## config.mk

```make
export PLATFORM = ihp-sg13g2
export DESIGN_NAME = ac97_status_rx_flat
export DESIGN_NICKNAME = d
export VERILOG_FILES = /design/src/rtl/ac97_status_rx_if.sv /design/src/rtl/ac97_status_rx.sv /design/src/flat_wrapper.sv
export SDC_FILE = /design/constraint.sdc
export NUM_CORES = 1
export LEC_CHECK = 0
export ABC_AREA = 1
export BUFFER_PORTS_ARGS = -buffer_cell sg13g2_buf_2
export CAP_MARGIN = 20
export CORE_UTILIZATION = 50
export CTS_CLUSTER_SIZE = 7
export DETAILED_ROUTE_END_ITERATION = 10
export PLACE_DENSITY = 0.74
export SLEW_MARGIN = 0
export SYNTH_ARGS = -nofsm -noshare
export SYNTH_HDL_FRONTEND = slang
export SYNTH_SLANG_ARGS = --single-unit
```

## constraint.sdc

```tcl
create_clock -name clock -period 3.4 [get_ports clock]
set_clock_uncertainty 0.2 [all_clocks]
set_input_delay 0.17 -clock clock [delete_from_list [all_inputs] [get_ports clock]]
set_output_delay 0.17 -clock clock [all_outputs]
set_load 0.01 [all_outputs]
```

## src/rtl/ac97_status_rx_if.sv

```systemverilog
// AC-link receive-side bundle: serial SYNC/SDATA_IN in, deframed status/PCM results out.
// Optional AC97_FRAME_ERR_EN adds frame_error and frame_count.
interface ac97_status_rx_if #(
  parameter int unsigned PCM_WIDTH = 20
);
  logic                 sync;
  logic                 sdata_in;
  logic                 codec_ready;
  logic [7:0]           status_address;
  logic [15:0]          status_data;
  logic                 status_valid;
  logic [PCM_WIDTH-1:0] left_in_data;
  logic [PCM_WIDTH-1:0] right_in_data;
  logic                 pcm_valid;
  logic                 frame_ready;
`ifdef AC97_FRAME_ERR_EN
  logic                 frame_error;
  logic [7:0]           frame_count;
`endif

  // Deframer side.
  modport slave (
    input  sync,
    input  sdata_in,
    output codec_ready,
    output status_address,
    output status_data,
    output status_valid,
    output left_in_data,
    output right_in_data,
    output pcm_valid,
    output frame_ready
`ifdef AC97_FRAME_ERR_EN
    ,
    output frame_error,
    output frame_count
`endif
  );

  // Link/consumer side.
  modport master (
    output sync,
    output sdata_in,
    input  codec_ready,
    input  status_address,
    input  status_data,
    input  status_valid,
    input  left_in_data,
    input  right_in_data,
    input  pcm_valid,
    input  frame_ready
`ifdef AC97_FRAME_ERR_EN
    ,
    input  frame_error,
    input  frame_count
`endif
  );
endinterface

```

## src/rtl/ac97_status_rx.sv

```systemverilog
// AC-link SDATA_IN deframer. Frames on the SYNC rising edge, captures the tag, slot 1/2 status
// and slot 3/4 record PCM, and emits one-cycle valid strobes plus a per-frame frame_ready.
// Optional AC97_FRAME_ERR_EN adds sticky frame_error and a saturating frame_count.
module ac97_status_rx #(
  parameter int unsigned FRAME_BITS = 256,
  parameter int unsigned PCM_WIDTH  = 20
) (
  input logic             clock,
  input logic             reset_n,
  ac97_status_rx_if.slave bus
);
  localparam int unsigned CntW = $clog2(FRAME_BITS);
  localparam logic [CntW-1:0] LastBit     = CntW'(FRAME_BITS - 1);
  localparam logic [CntW-1:0] BitTagEnd   = CntW'(15);
  localparam logic [CntW-1:0] BitSlot1End = CntW'(35);
  localparam logic [CntW-1:0] BitSlot2End = CntW'(55);
  localparam logic [CntW-1:0] BitSlot3End = CntW'(75);
  localparam logic [CntW-1:0] BitSlot4End = CntW'(95);

  typedef enum logic [2:0] {
    StIdle, StTag, StSlot1, StSlot2, StSlot3, StSlot4, StDrain
  } state_e;

  // Slot that contains frame bit b.
  function automatic state_e slot_of(input logic [CntW-1:0] b);
    if (b <= BitTagEnd)        return StTag;
    else if (b <= BitSlot1End) return StSlot1;
    else if (b <= BitSlot2End) return StSlot2;
    else if (b <= BitSlot3End) return StSlot3;
    else if (b <= BitSlot4End) return StSlot4;
    else                       return StDrain;
  endfunction

  state_e                state_q, state_d;
  logic [CntW-1:0]       cnt_q, cnt_d;  // frame bit index of the sample being taken this cycle
  logic [19:0]           shift_q, shift_d;
  logic                  sync_dly_q, sync_dly_d;
  logic [3:0]            tag_flags_q, tag_flags_d;  // tag[14:11]: slot 1..4 valid
  logic [6:0]            slot1_idx_q, slot1_idx_d;
  logic [PCM_WIDTH-1:0]  slot3_q, slot3_d;
  logic                  codec_ready_q, codec_ready_d;
  logic [7:0]            status_address_q, status_address_d;
  logic [15:0]           status_data_q, status_data_d;
  logic                  status_valid_q, status_valid_d;
  logic [PCM_WIDTH-1:0]  left_q, left_d;
  logic [PCM_WIDTH-1:0]  right_q, right_d;
  logic                  pcm_valid_q, pcm_valid_d;
  logic                  frame_ready_q, frame_ready_d;
  logic                  frame_start, active;
  logic [CntW-1:0]       cur_bit;

  // Next-state: framing counter, slot captures and strobes.
  always_comb begin
    frame_start      = bus.sync & ~sync_dly_q;
    active           = (state_q != StIdle);
    // A frame start always makes this sample bit 0, abandoning any partial frame.
    cur_bit          = frame_start ? '0 : cnt_q;
    sync_dly_d       = bus.sync;
    shift_d          = {shift_q[18:0], bus.sdata_in};
    state_d          = StIdle;
    cnt_d            = '0;
    tag_flags_d      = tag_flags_q;
    slot1_idx_d      = slot1_idx_q;
    slot3_d          = slot3_q;
    codec_ready_d    = codec_ready_q;
    status_address_d = status_address_q;
    status_data_d    = status_data_q;
    status_valid_d   = 1'b0;
    left_d           = left_q;
    right_d          = right_q;
    pcm_valid_d      = 1'b0;
    frame_ready_d    = 1'b0;
    if (frame_start || active) begin
      cnt_d         = (cur_bit == LastBit) ? '0 : cur_bit + CntW'(1);
      state_d       = slot_of(cnt_d);
      frame_ready_d = (cnt_d == LastBit);
      if (cur_bit == BitTagEnd) begin
        codec_ready_d = shift_d[15];
        tag_flags_d   = shift_d[14:11];
      end
      if (cur_bit == BitSlot1End) slot1_idx_d = shift_d[18:12];
      if (cur_bit == BitSlot2End && tag_flags_q[3] && tag_flags_q[2]) begin
        status_address_d = {1'b0, slot1_idx_q};
        status_data_d    = shift_d[19:4];
        status_valid_d   = 1'b1;
      end
      if (cur_bit == BitSlot3End) slot3_d = shift_d[19 -: PCM_WIDTH];
      if (cur_bit == BitSlot4End && (tag_flags_q[1] || tag_flags_q[0])) begin
        left_d      = slot3_q;
        right_d     = shift_d[19 -: PCM_WIDTH];
        pcm_valid_d = 1'b1;
      end
    end
  end

  // State and registered outputs.
  always_ff @(posedge clock or negedge reset_n) begin
    if (!reset_n) begin
      state_q          <= StIdle;
      cnt_q            <= '0;
      shift_q          <= '0;
      sync_dly_q       <= 1'b0;
      tag_flags_q      <= '0;
      slot1_idx_q      <= '0;
      slot3_q          <= '0;
      codec_ready_q    <= 1'b0;
      status_address_q <= '0;
      status_data_q    <= '0;
      status_valid_q   <= 1'b0;
      left_q           <= '0;
      right_q          <= '0;
      pcm_valid_q      <= 1'b0;
      frame_ready_q    <= 1'b0;
    end else begin
      state_q          <= state_d;
      cnt_q            <= cnt_d;
      shift_q          <= shift_d;
      sync_dly_q       <= sync_dly_d;
      tag_flags_q      <= tag_flags_d;
      slot1_idx_q      <= slot1_idx_d;
      slot3_q          <= slot3_d;
      codec_ready_q    <= codec_ready_d;
      status_address_q <= status_address_d;
      status_data_q    <= status_data_d;
      status_valid_q   <= status_valid_d;
      left_q           <= left_d;
      right_q          <= right_d;
      pcm_valid_q      <= pcm_valid_d;
      frame_ready_q    <= frame_ready_d;
    end
  end

  assign bus.codec_ready    = codec_ready_q;
  assign bus.status_address = status_address_q;
  assign bus.status_data    = status_data_q;
  assign bus.status_valid   = status_valid_q;
  assign bus.left_in_data   = left_q;
  assign bus.right_in_data  = right_q;
  assign bus.pcm_valid      = pcm_valid_q;
  assign bus.frame_ready    = frame_ready_q;

`ifdef AC97_FRAME_ERR_EN
  logic       frame_error_q, frame_error_d;
  logic [7:0] frame_count_q, frame_count_d;

  // Sticky error on early start or on a wrap without a new start; saturating frame count.
  always_comb begin
    frame_error_d = frame_error_q;
    frame_count_d = frame_count_q;
    // cnt_q == 0 while active means bit 255 was just consumed.
    if ((frame_start && active && cnt_q != '0) || (!frame_start && active && cnt_q == '0)) begin
      frame_error_d = 1'b1;
    end
    if ((frame_start || active) && cur_bit == LastBit && frame_count_q != 8'hFF) begin
      frame_count_d = frame_count_q + 8'd1;
    end
  end

  // Error/count registers.
  always_ff @(posedge clock or negedge reset_n) begin
    if (!reset_n) begin
      frame_error_q <= 1'b0;
      frame_count_q <= '0;
    end else begin
      frame_error_q <= frame_error_d;
      frame_count_q <= frame_count_d;
    end
  end

  assign bus.frame_error = frame_error_q;
  assign bus.frame_count = frame_count_q;
`endif
endmodule
```

## src/flat_wrapper.sv

```systemverilog
// flat-port wrapper written by rule: the top's interface ports become plain ports
module ac97_status_rx_flat 
#(
  parameter int unsigned FRAME_BITS = 256,
  parameter int unsigned PCM_WIDTH  = 20
)
  (clock, reset_n, bus_sync, bus_sdata_in, bus_codec_ready, bus_status_address, bus_status_data, bus_status_valid, bus_left_in_data, bus_right_in_data, bus_pcm_valid, bus_frame_ready);
  ac97_status_rx_if #(.PCM_WIDTH(PCM_WIDTH)) bus_i ();
  input logic clock;
  input logic reset_n;
  input wire logic [$bits(bus_i.sync)-1:0] bus_sync;
  input wire logic [$bits(bus_i.sdata_in)-1:0] bus_sdata_in;
  output wire logic [$bits(bus_i.codec_ready)-1:0] bus_codec_ready;
  output wire logic [$bits(bus_i.status_address)-1:0] bus_status_address;
  output wire logic [$bits(bus_i.status_data)-1:0] bus_status_data;
  output wire logic [$bits(bus_i.status_valid)-1:0] bus_status_valid;
  output wire logic [$bits(bus_i.left_in_data)-1:0] bus_left_in_data;
  output wire logic [$bits(bus_i.right_in_data)-1:0] bus_right_in_data;
  output wire logic [$bits(bus_i.pcm_valid)-1:0] bus_pcm_valid;
  output wire logic [$bits(bus_i.frame_ready)-1:0] bus_frame_ready;
  assign bus_i.sync = bus_sync;
  assign bus_i.sdata_in = bus_sdata_in;
  assign bus_codec_ready = bus_i.codec_ready;
  assign bus_status_address = bus_i.status_address;
  assign bus_status_data = bus_i.status_data;
  assign bus_status_valid = bus_i.status_valid;
  assign bus_left_in_data = bus_i.left_in_data;
  assign bus_right_in_data = bus_i.right_in_data;
  assign bus_pcm_valid = bus_i.pcm_valid;
  assign bus_frame_ready = bus_i.frame_ready;
  ac97_status_rx #(.FRAME_BITS(FRAME_BITS), .PCM_WIDTH(PCM_WIDTH)) u_core (.clock(clock), .reset_n(reset_n), .bus(bus_i));
endmodule
```

==> results of run 1 <==
==> logic make-up (layout without fill, tap and decap cells) <==
logic type             count (synthesis)  in the layout  share of synthesized area, %
other                                  1              1                       0.08016
XOR/XNOR                               2              2                        0.3206
buffers and inverters                 57            207                         4.890
multiplexers                          27             27                         5.411
AND/OR/NAND/NOR                      138            138                         12.08
AO/OA/AOI/OAI                         74             74                         7.415
flip-flops                           129            129                         69.80
==> registers in the layout, indices dropped and copies added, names as in the netlist <==
| register | cells |
|---|---|
| u_core.bus.frame_ready | 1 |
| u_core.bus.right_in_data | 20 |
| u_core.bus.status_address | 7 |
| u_core.bus.left_in_data | 20 |
| u_core.bus.status_valid | 1 |
| u_core.slot3_q | 20 |
| u_core.shift_q | 19 |
| u_core.state_q | 3 |
| u_core.bus.pcm_valid | 1 |
| u_core.bus.codec_ready | 1 |
| u_core.tag_flags_q | 4 |
| u_core.sync_dly_q | 1 |
| u_core.cnt_q | 8 |
| u_core.slot1_idx_q | 7 |
| u_core.bus.status_data | 16 |
==> power by group through the flow <==
stage / sequential, mW / clock, mW / combinational, mW
2_1_floorplan: 2.18 / 0 / 0.0832
3_5_place_dp: 2.18 / 0 / 0.138
6_report: 2.16 / 1.12 / 0.142
3_3_place_gp: 2.18 / 0 / 0.134
4_1_cts: 2.16 / 1.13 / 0.142
5_1_grt: 2.16 / 1.21 / 0.164
==> cell usage after synthesis <==
master	number	area, um2
dfrbpq_1	129	6320
nand2_1	67	486.3
o21ai_1	51	462.7
inv_1	37	201.4
nor2_1	35	254.0
mux2_1	27	489.9
a21oi_1	23	208.7
buf_1	11	79.83
nand3_1	11	99.79
nor3_1	8	72.58
buf_8	5	117.9
nor2b_1	5	45.36
buf_2	2	18.14
nand2_2	2	21.77
nand3b_1	2	25.40
nand4_1	2	21.77
nor4_1	2	21.77
xnor2_1	2	29.03
and2_1	1	9.072
buf_4	1	14.52
inv_4	1	10.89
nor2_2	1	10.89
nor3_2	1	16.33
or2_1	1	9.072
tielo	1	7.258
==> per-layer routing <==
metal	track usage, %	vias up	part of all wire, %	wire, um
Metal5	0	-	0	0
Metal4	0	0	1.5	236
Metal1	-	1806	-	-
Metal3	12.04	51	45	6931
Metal2	18.93	1601	54	8258
==> metrics by stage <==
stage          hold WS (ns)  instances  util, %  instance area [um2]  setup slack (ns)
2_1_floorplan     -0.006983        428        -                 9054             1.866
3_3_place_gp      -0.005107        524    55.23                 9785             1.249
3_5_place_dp      -0.005717        524    55.23                 9785             1.129
4_1_cts            0.002624        577    60.37                10700             1.151
5_1_grt           0.0008256        578    60.46                10710            0.9066
6_report        -0.00003075        578    60.46                10710             1.121
==> area by class of cell <==
cell class                      instances  area (um2)
Clock buffer                           49       856.4
Clock inverter                          1       5.443
Fill cell                             859        7005
Inverter                               38       212.3
Multi-Input combinational cell        241        2284
Sequential cell                       129        6320
Tie cell                                1       7.258
Timing Repair Buffer                  119        1027
==> timing repair <==
action                                  CTS  global route
setup buffers                             0             0
endpoints found under the setup margin    0             0
endpoints found under the hold margin    21             1
hold buffers                              3             1
==> path summary, 6_finish.rpt <==
kind | start | endpoint
min | u_core.shift_q[12]$_DFF_PN0_ | u_core.shift_q[13]$_DFF_PN0_
max in group asynchronous | reset_n | u_core.cnt_q[0]$_DFF_PN0_
min in group asynchronous | reset_n | u_core.slot3_q[13]$_DFFE_PN0P_
min reg2reg | u_core.shift_q[12]$_DFF_PN0_ | u_core.shift_q[13]$_DFF_PN0_
max | u_core.cnt_q[0]$_DFF_PN0_ | u_core.bus.right_in_data[12]$_DFFE_PN0P_
max reg2reg | u_core.cnt_q[0]$_DFF_PN0_ | u_core.bus.right_in_data[12]$_DFFE_PN0P_
==> impl_results.md, run 1 <==
* Worst hold slack at -0.00003075 ns
* Clk sink count at 129
* Die width at 169.6 um
* Crit Path Class: flip-flop to flip-flop
* Post-synthesis instance area at 0.009054 mm2
* Core footprint at 0.01772 mm2
* First-pass GRT wire length at 24830 um
* Core Rows at 35
* Vias in the first global route at 3661
* Final Max Tran Viols at 0
* Worst vdd ir at 6522 uV
* P_sw at 539.2 uW
* Fin crit share at 67.04%
* Yosys reg bits at 129
* Final Setup Violations at 0
* Flop pwr share at 63.2%
* IO buf count at 70
* Share of post-route cells with drive strength above 1 at 21.45%
* Crit path top cell by count: buf_1
* Initial antenna violation count at 0
* Total Wirelength at 15430 um
* Worst Path Arrival at 2.37 ns
* Startpoint types: flip-flop
* Post-layout net count at 583
* Stages on worst setup path at 10
* Combinational share of power at 4.2%
* CTS buffer count at 49
* Total internal power at 2.881 mW
* Worst path max stage delay at 0.35 ns
* Worst r2r path cells at 10
* IO Pins at 72
* Worst slew pin tran at 0.3615 ns
* Number of vias per cell at 5.983
* Root buffer cell: buf_4
* Final Critical Period at 2.279 ns
* Synth unique cells at 25
* CP endpoint kind: flip-flop
* H-tree depth at 5
* WP data required at 3.50 ns
* TritonRoute pass-1 iters at 4
* Full die area at 0.02875 mm2
* RSZ-0062 raised after global routing: false
* Via count at 3458
* Inserted Diodes at 0
* Status: complete, but fails checks
* Fin Setup TNS at 0 ns
* Commonest cells after routing, fill and taps aside: dfrbpq_1 (129), buf_2 (70), nand2_1 (67)
* GR Util All Layers at 7.557%
* Critical Path, Cell by Cell: nand4_1 -> nor3_2 -> nand3_1 -> nor2_2 -> buf_1 -> buf_1 -> buf_1 -> buf_1 -> nor2_1 -> a21oi_1
* Flop2flop setup slack at 1.12 ns
* Worst skew pair latency at 0.43 ns
* Failing checks: negative hold slack, max-fanout violations
* TritonCTS clock tree: done
* Die Height at 169.6 um
* Switching share of power at 15.76%
* Fmax at 438.7 MHz
* Total power at 3.420 mW
* Total grt overflow at 0
* WL/cell at 26.69 um
* DRT iter0 DRCs at 187
* Commonest non-fill, non-tap cell in the layout: dfrbpq_1
* CTS Buffer Depth at 3
* Min-delay worst type: flip-flop to flip-flop
* PD cells at 319.3 mW/mm2
* Clk pin slew, worst setup/hold paths at 0.04 ns
* LEAKAGE at 512.4 nW
* CP Max Fanout at 8
* N_taps at 0
* Relative slew slack at 85.58%
* Mean Syn Cell Area at 21.15 um2
* DRT antenna net count at 0
* Top delay family on crit path: simple AND/OR/NAND/NOR gates
* Hpwl dp at 11420 um
* Final Hold Viols at 1
* Post-Syn Nets at 432
* Largest net degree at the start of global routing at 17
* Worst path bufs/invs at 4
* Starting Density at 51.10%
* Warnings, synthesis at 1
* Residual DRC at 0
* Area Overhead vs Synth at 18.32%
* Hold Path Cell Cnt at 0
* Worst path slowest cell: nand4_1
* Sequential fraction of the synthesis area at 69.80%
* Placer Congestion at 0.4888
* Max-fanout violation count at 1
* Post-CTS sizing at 0
* Post-Syn Instances at 428
* Clock power share at 32.7%
* Max_cap viols at 0
Power figures use the tool's default switching activity.
==> inputs of run 2 (changes only) <==
- PLACE_DENSITY: 0.74 -> 0.77
- clock period: 3.4 -> 1.9 ns (I/O delays scaled with it)
==> run 2 against run 1 <==
The run ends with max-fanout violations unresolved. Utilization increased by 0.56 points. Sequential power increased by 79%. Sequential share of layout area fell by 0.54 points. Combinational power is 87% higher. Design area rose by 0.93%. Total power rose by 80%. Setup slack worse by 0.97 ns. Critical path depth did not move. Critical endpoint is now u_core.bus.right_in_data[13]$_DFFE_PN0P_.
==> impl_results.md, run 2 (synthesis gave the netlist of run 1 again) <==
* Min-delay worst type: flip-flop to flip-flop (unchanged)
* Area Overhead vs Synth at 19.42% (was 18.32%)
* Largest net degree at the start of global routing at 17 (unchanged)
* CP Max Fanout at 8 (unchanged)
* Worst slew pin tran at 0.2434 ns (was 0.3615 ns)
* Vias in the first global route at 3708 (was 3661)
* Die Height at 169.6 um (unchanged)
* Share of post-route cells with drive strength above 1 at 21.90% (was 21.45%)
* Reg2reg start: u_core.sync_dly_q$_DFF_PN0_ (was u_core.cnt_q[0]$_DFF_PN0_)
* FILL cells at 854 (was 859)
* Commonest cells after routing, fill and taps aside: dfrbpq_1 (129), buf_2 (74), nand2_1 (66) (was dfrbpq_1 (129), buf_2 (70), nand2_1 (67))
* DRT iter0 DRCs at 179 (was 187)
* LEAKAGE at 505.9 nW (was 512.4 nW)
* Worst Path Arrival at 1.84 ns (was 2.37 ns)
* Total grt overflow at 0 (unchanged)
* PD cells at 568.2 mW/mm2 (was 319.3 mW/mm2)
* First-pass GRT wire length at 25270 um (was 24830 um)
* Core Rows at 35 (unchanged)
* Relative slew slack at 90.29% (was 85.58%)
* Final Setup Violations at 0 (unchanged)
* Total Wirelength at 15960 um (was 15430 um)
* CTS buffer count at 49 (unchanged)
* GR Util All Layers at 7.675% (was 7.557%)
* Starting Density at 51.10% (unchanged)
* Placer Congestion at 0.4806 (was 0.4888)
* Final Hold Viols at 0 (was 1)
* WL/cell at 27.10 um (was 26.69 um)
* N_taps at 0 (unchanged)
* Die width at 169.6 um (unchanged)
* Number of vias per cell at 6.063 (was 5.983)
* Final Max Tran Viols at 0 (unchanged)
* IO Pins at 72 (unchanged)
* Worst vdd ir at 6212 uV (was 6522 uV)
* Commonest non-fill, non-tap cell in the layout: dfrbpq_1 (unchanged)
* Clk pin slew, worst setup/hold paths at 0.04 ns (about the same)
* Post-layout net count at 594 (was 583)
* RSZ-0062 raised after global routing: false (unchanged)
* Status: complete, but fails checks (unchanged)
* Failing checks: max-fanout violations (was negative hold slack, max-fanout violations)
* Hpwl dp at 11450 um (was 11420 um)
* Hold Path Origin: u_core.shift_q[6]$_DFF_PN0_ (was u_core.shift_q[12]$_DFF_PN0_)
* Max_cap viols at 0 (unchanged)
* CP endpoint kind: flip-flop (unchanged)
* Crit Path Class: flip-flop to flip-flop (unchanged)
* Clk sink count at 129 (unchanged)
* Fin crit share at 91.87% (was 67.04%)
* CTS Buffer Depth at 3 (unchanged)
* Worst skew pair latency at 0.42 ns (was 0.43 ns)
* H-tree depth at 5 (unchanged)
* Residual DRC at 0 (unchanged)
* DRT antenna net count at 0 (unchanged)
* Max-fanout violation count at 1 (unchanged)
* TritonRoute pass-1 iters at 4 (unchanged)
* Initial antenna violation count at 0 (unchanged)
* Flop2flop setup slack at 0.15 ns (was 1.12 ns)
* Core footprint at 0.01772 mm2 (unchanged)
* Fmax at 572.9 MHz (was 438.7 MHz)
* Inserted Diodes at 0 (unchanged)
* Startpoint types: flip-flop (unchanged)
* TritonCTS clock tree: done (unchanged)
* Final Critical Period at 1.746 ns (was 2.279 ns)
* Full die area at 0.02875 mm2 (unchanged)
* Via count at 3571 (was 3458)
* Critical Path Start: u_core.sync_dly_q$_DFF_PN0_ (was u_core.cnt_q[0]$_DFF_PN0_)
* Fin Setup TNS at 0 ns (unchanged)
* IO buf count at 70 (unchanged)
* WP data required at 1.99 ns (was 3.50 ns)
* Root buffer cell: buf_4 (unchanged)
* Final core utilization at 61.02% (was 60.46%)
run 2: worst max-delay path: stages (launching register included):
cell and delay [ns]:
dfrbpq_1 0.19, inv_4 0.03, nand2_2 0.10, and2_1 0.15, nor3_1 0.14, nand3_1 0.12, nor2_2 0.18, buf_1 0.19
buf_1 0.18, nor2_1 0.07, a21oi_1 0.07
run 2: final timing paths:
check	end	cells past startpoint
max in group asynchronous	u_core.bus.status_data[5]$_DFFE_PN0P_	5
hold / removal	u_core.shift_q[7]$_DFF_PN0_	0
hold reg to reg	u_core.shift_q[7]$_DFF_PN0_	0
min in group asynchronous	u_core.bus.left_in_data[16]$_DFFE_PN0P_	2
setup / recovery	u_core.bus.right_in_data[13]$_DFFE_PN0P_	10
setup reg to reg	u_core.bus.right_in_data[13]$_DFFE_PN0P_	10
run 2: cell type report:
| class | instances | area [um2] | area share [%] |
|---|---|---|---|
| Tie cell | 1 | 7.258 | 0.06713 |
| Clock buffer | 49 | 856.4 | 7.921 |
| Sequential cell | 129 | 6320 | 58.45 |
| Inverter | 38 | 212.3 | 1.963 |
| Timing Repair Buffer | 130 | 1123 | 10.39 |
| Multi-Input combinational cell | 241 | 2288 | 21.16 |
| Clock inverter | 1 | 5.443 | 0.05034 |
run 2: metal layers:
layer | vias to the layer above | wire [um] | GRT usage [%]
Metal3 | 80 | 6723 | 11.46
Metal2 | 1658 | 8851 | 20.17
Metal5 | - | 5 | 0
Metal1 | 1831 | - | -
Metal4 | 2 | 382 | 0.04760
run 2: what timing repair did:
action / in CTS / in global routing
endpoints found under the setup margin: 0 / 8
gates resized for setup: 0 / 2
endpoints found under the hold margin: 36 / 0
setup buffers: 0 / 1
hold buffers: 5 / 0
run 2: report_power, final:
group | internal, mW | total, mW | switching [mW]
clock | 1.25 | 2.01 | 0.759
sequential | 3.82 | 3.87 | 0.0500
combinational | 0.0922 | 0.266 | 0.174
total | 5.16 | 6.14 | 0.983
run 2: metrics by stage:
stage	setup WS [ns]	hold slack (ns)	cell area [um2]	instances	power [mW]
floorplan	0.3663	-0.07277	9054	428	4.043
global placement	0.1518	-0.004814	9856	533	4.142
detailed placement	0.1179	-0.005718	9856	533	4.160
CTS	0.09228	0.003793	10800	588	6.152
global route	0.01105	0.004393	10810	589	6.336
finish	0.1544	0.002699	10810	589	6.143
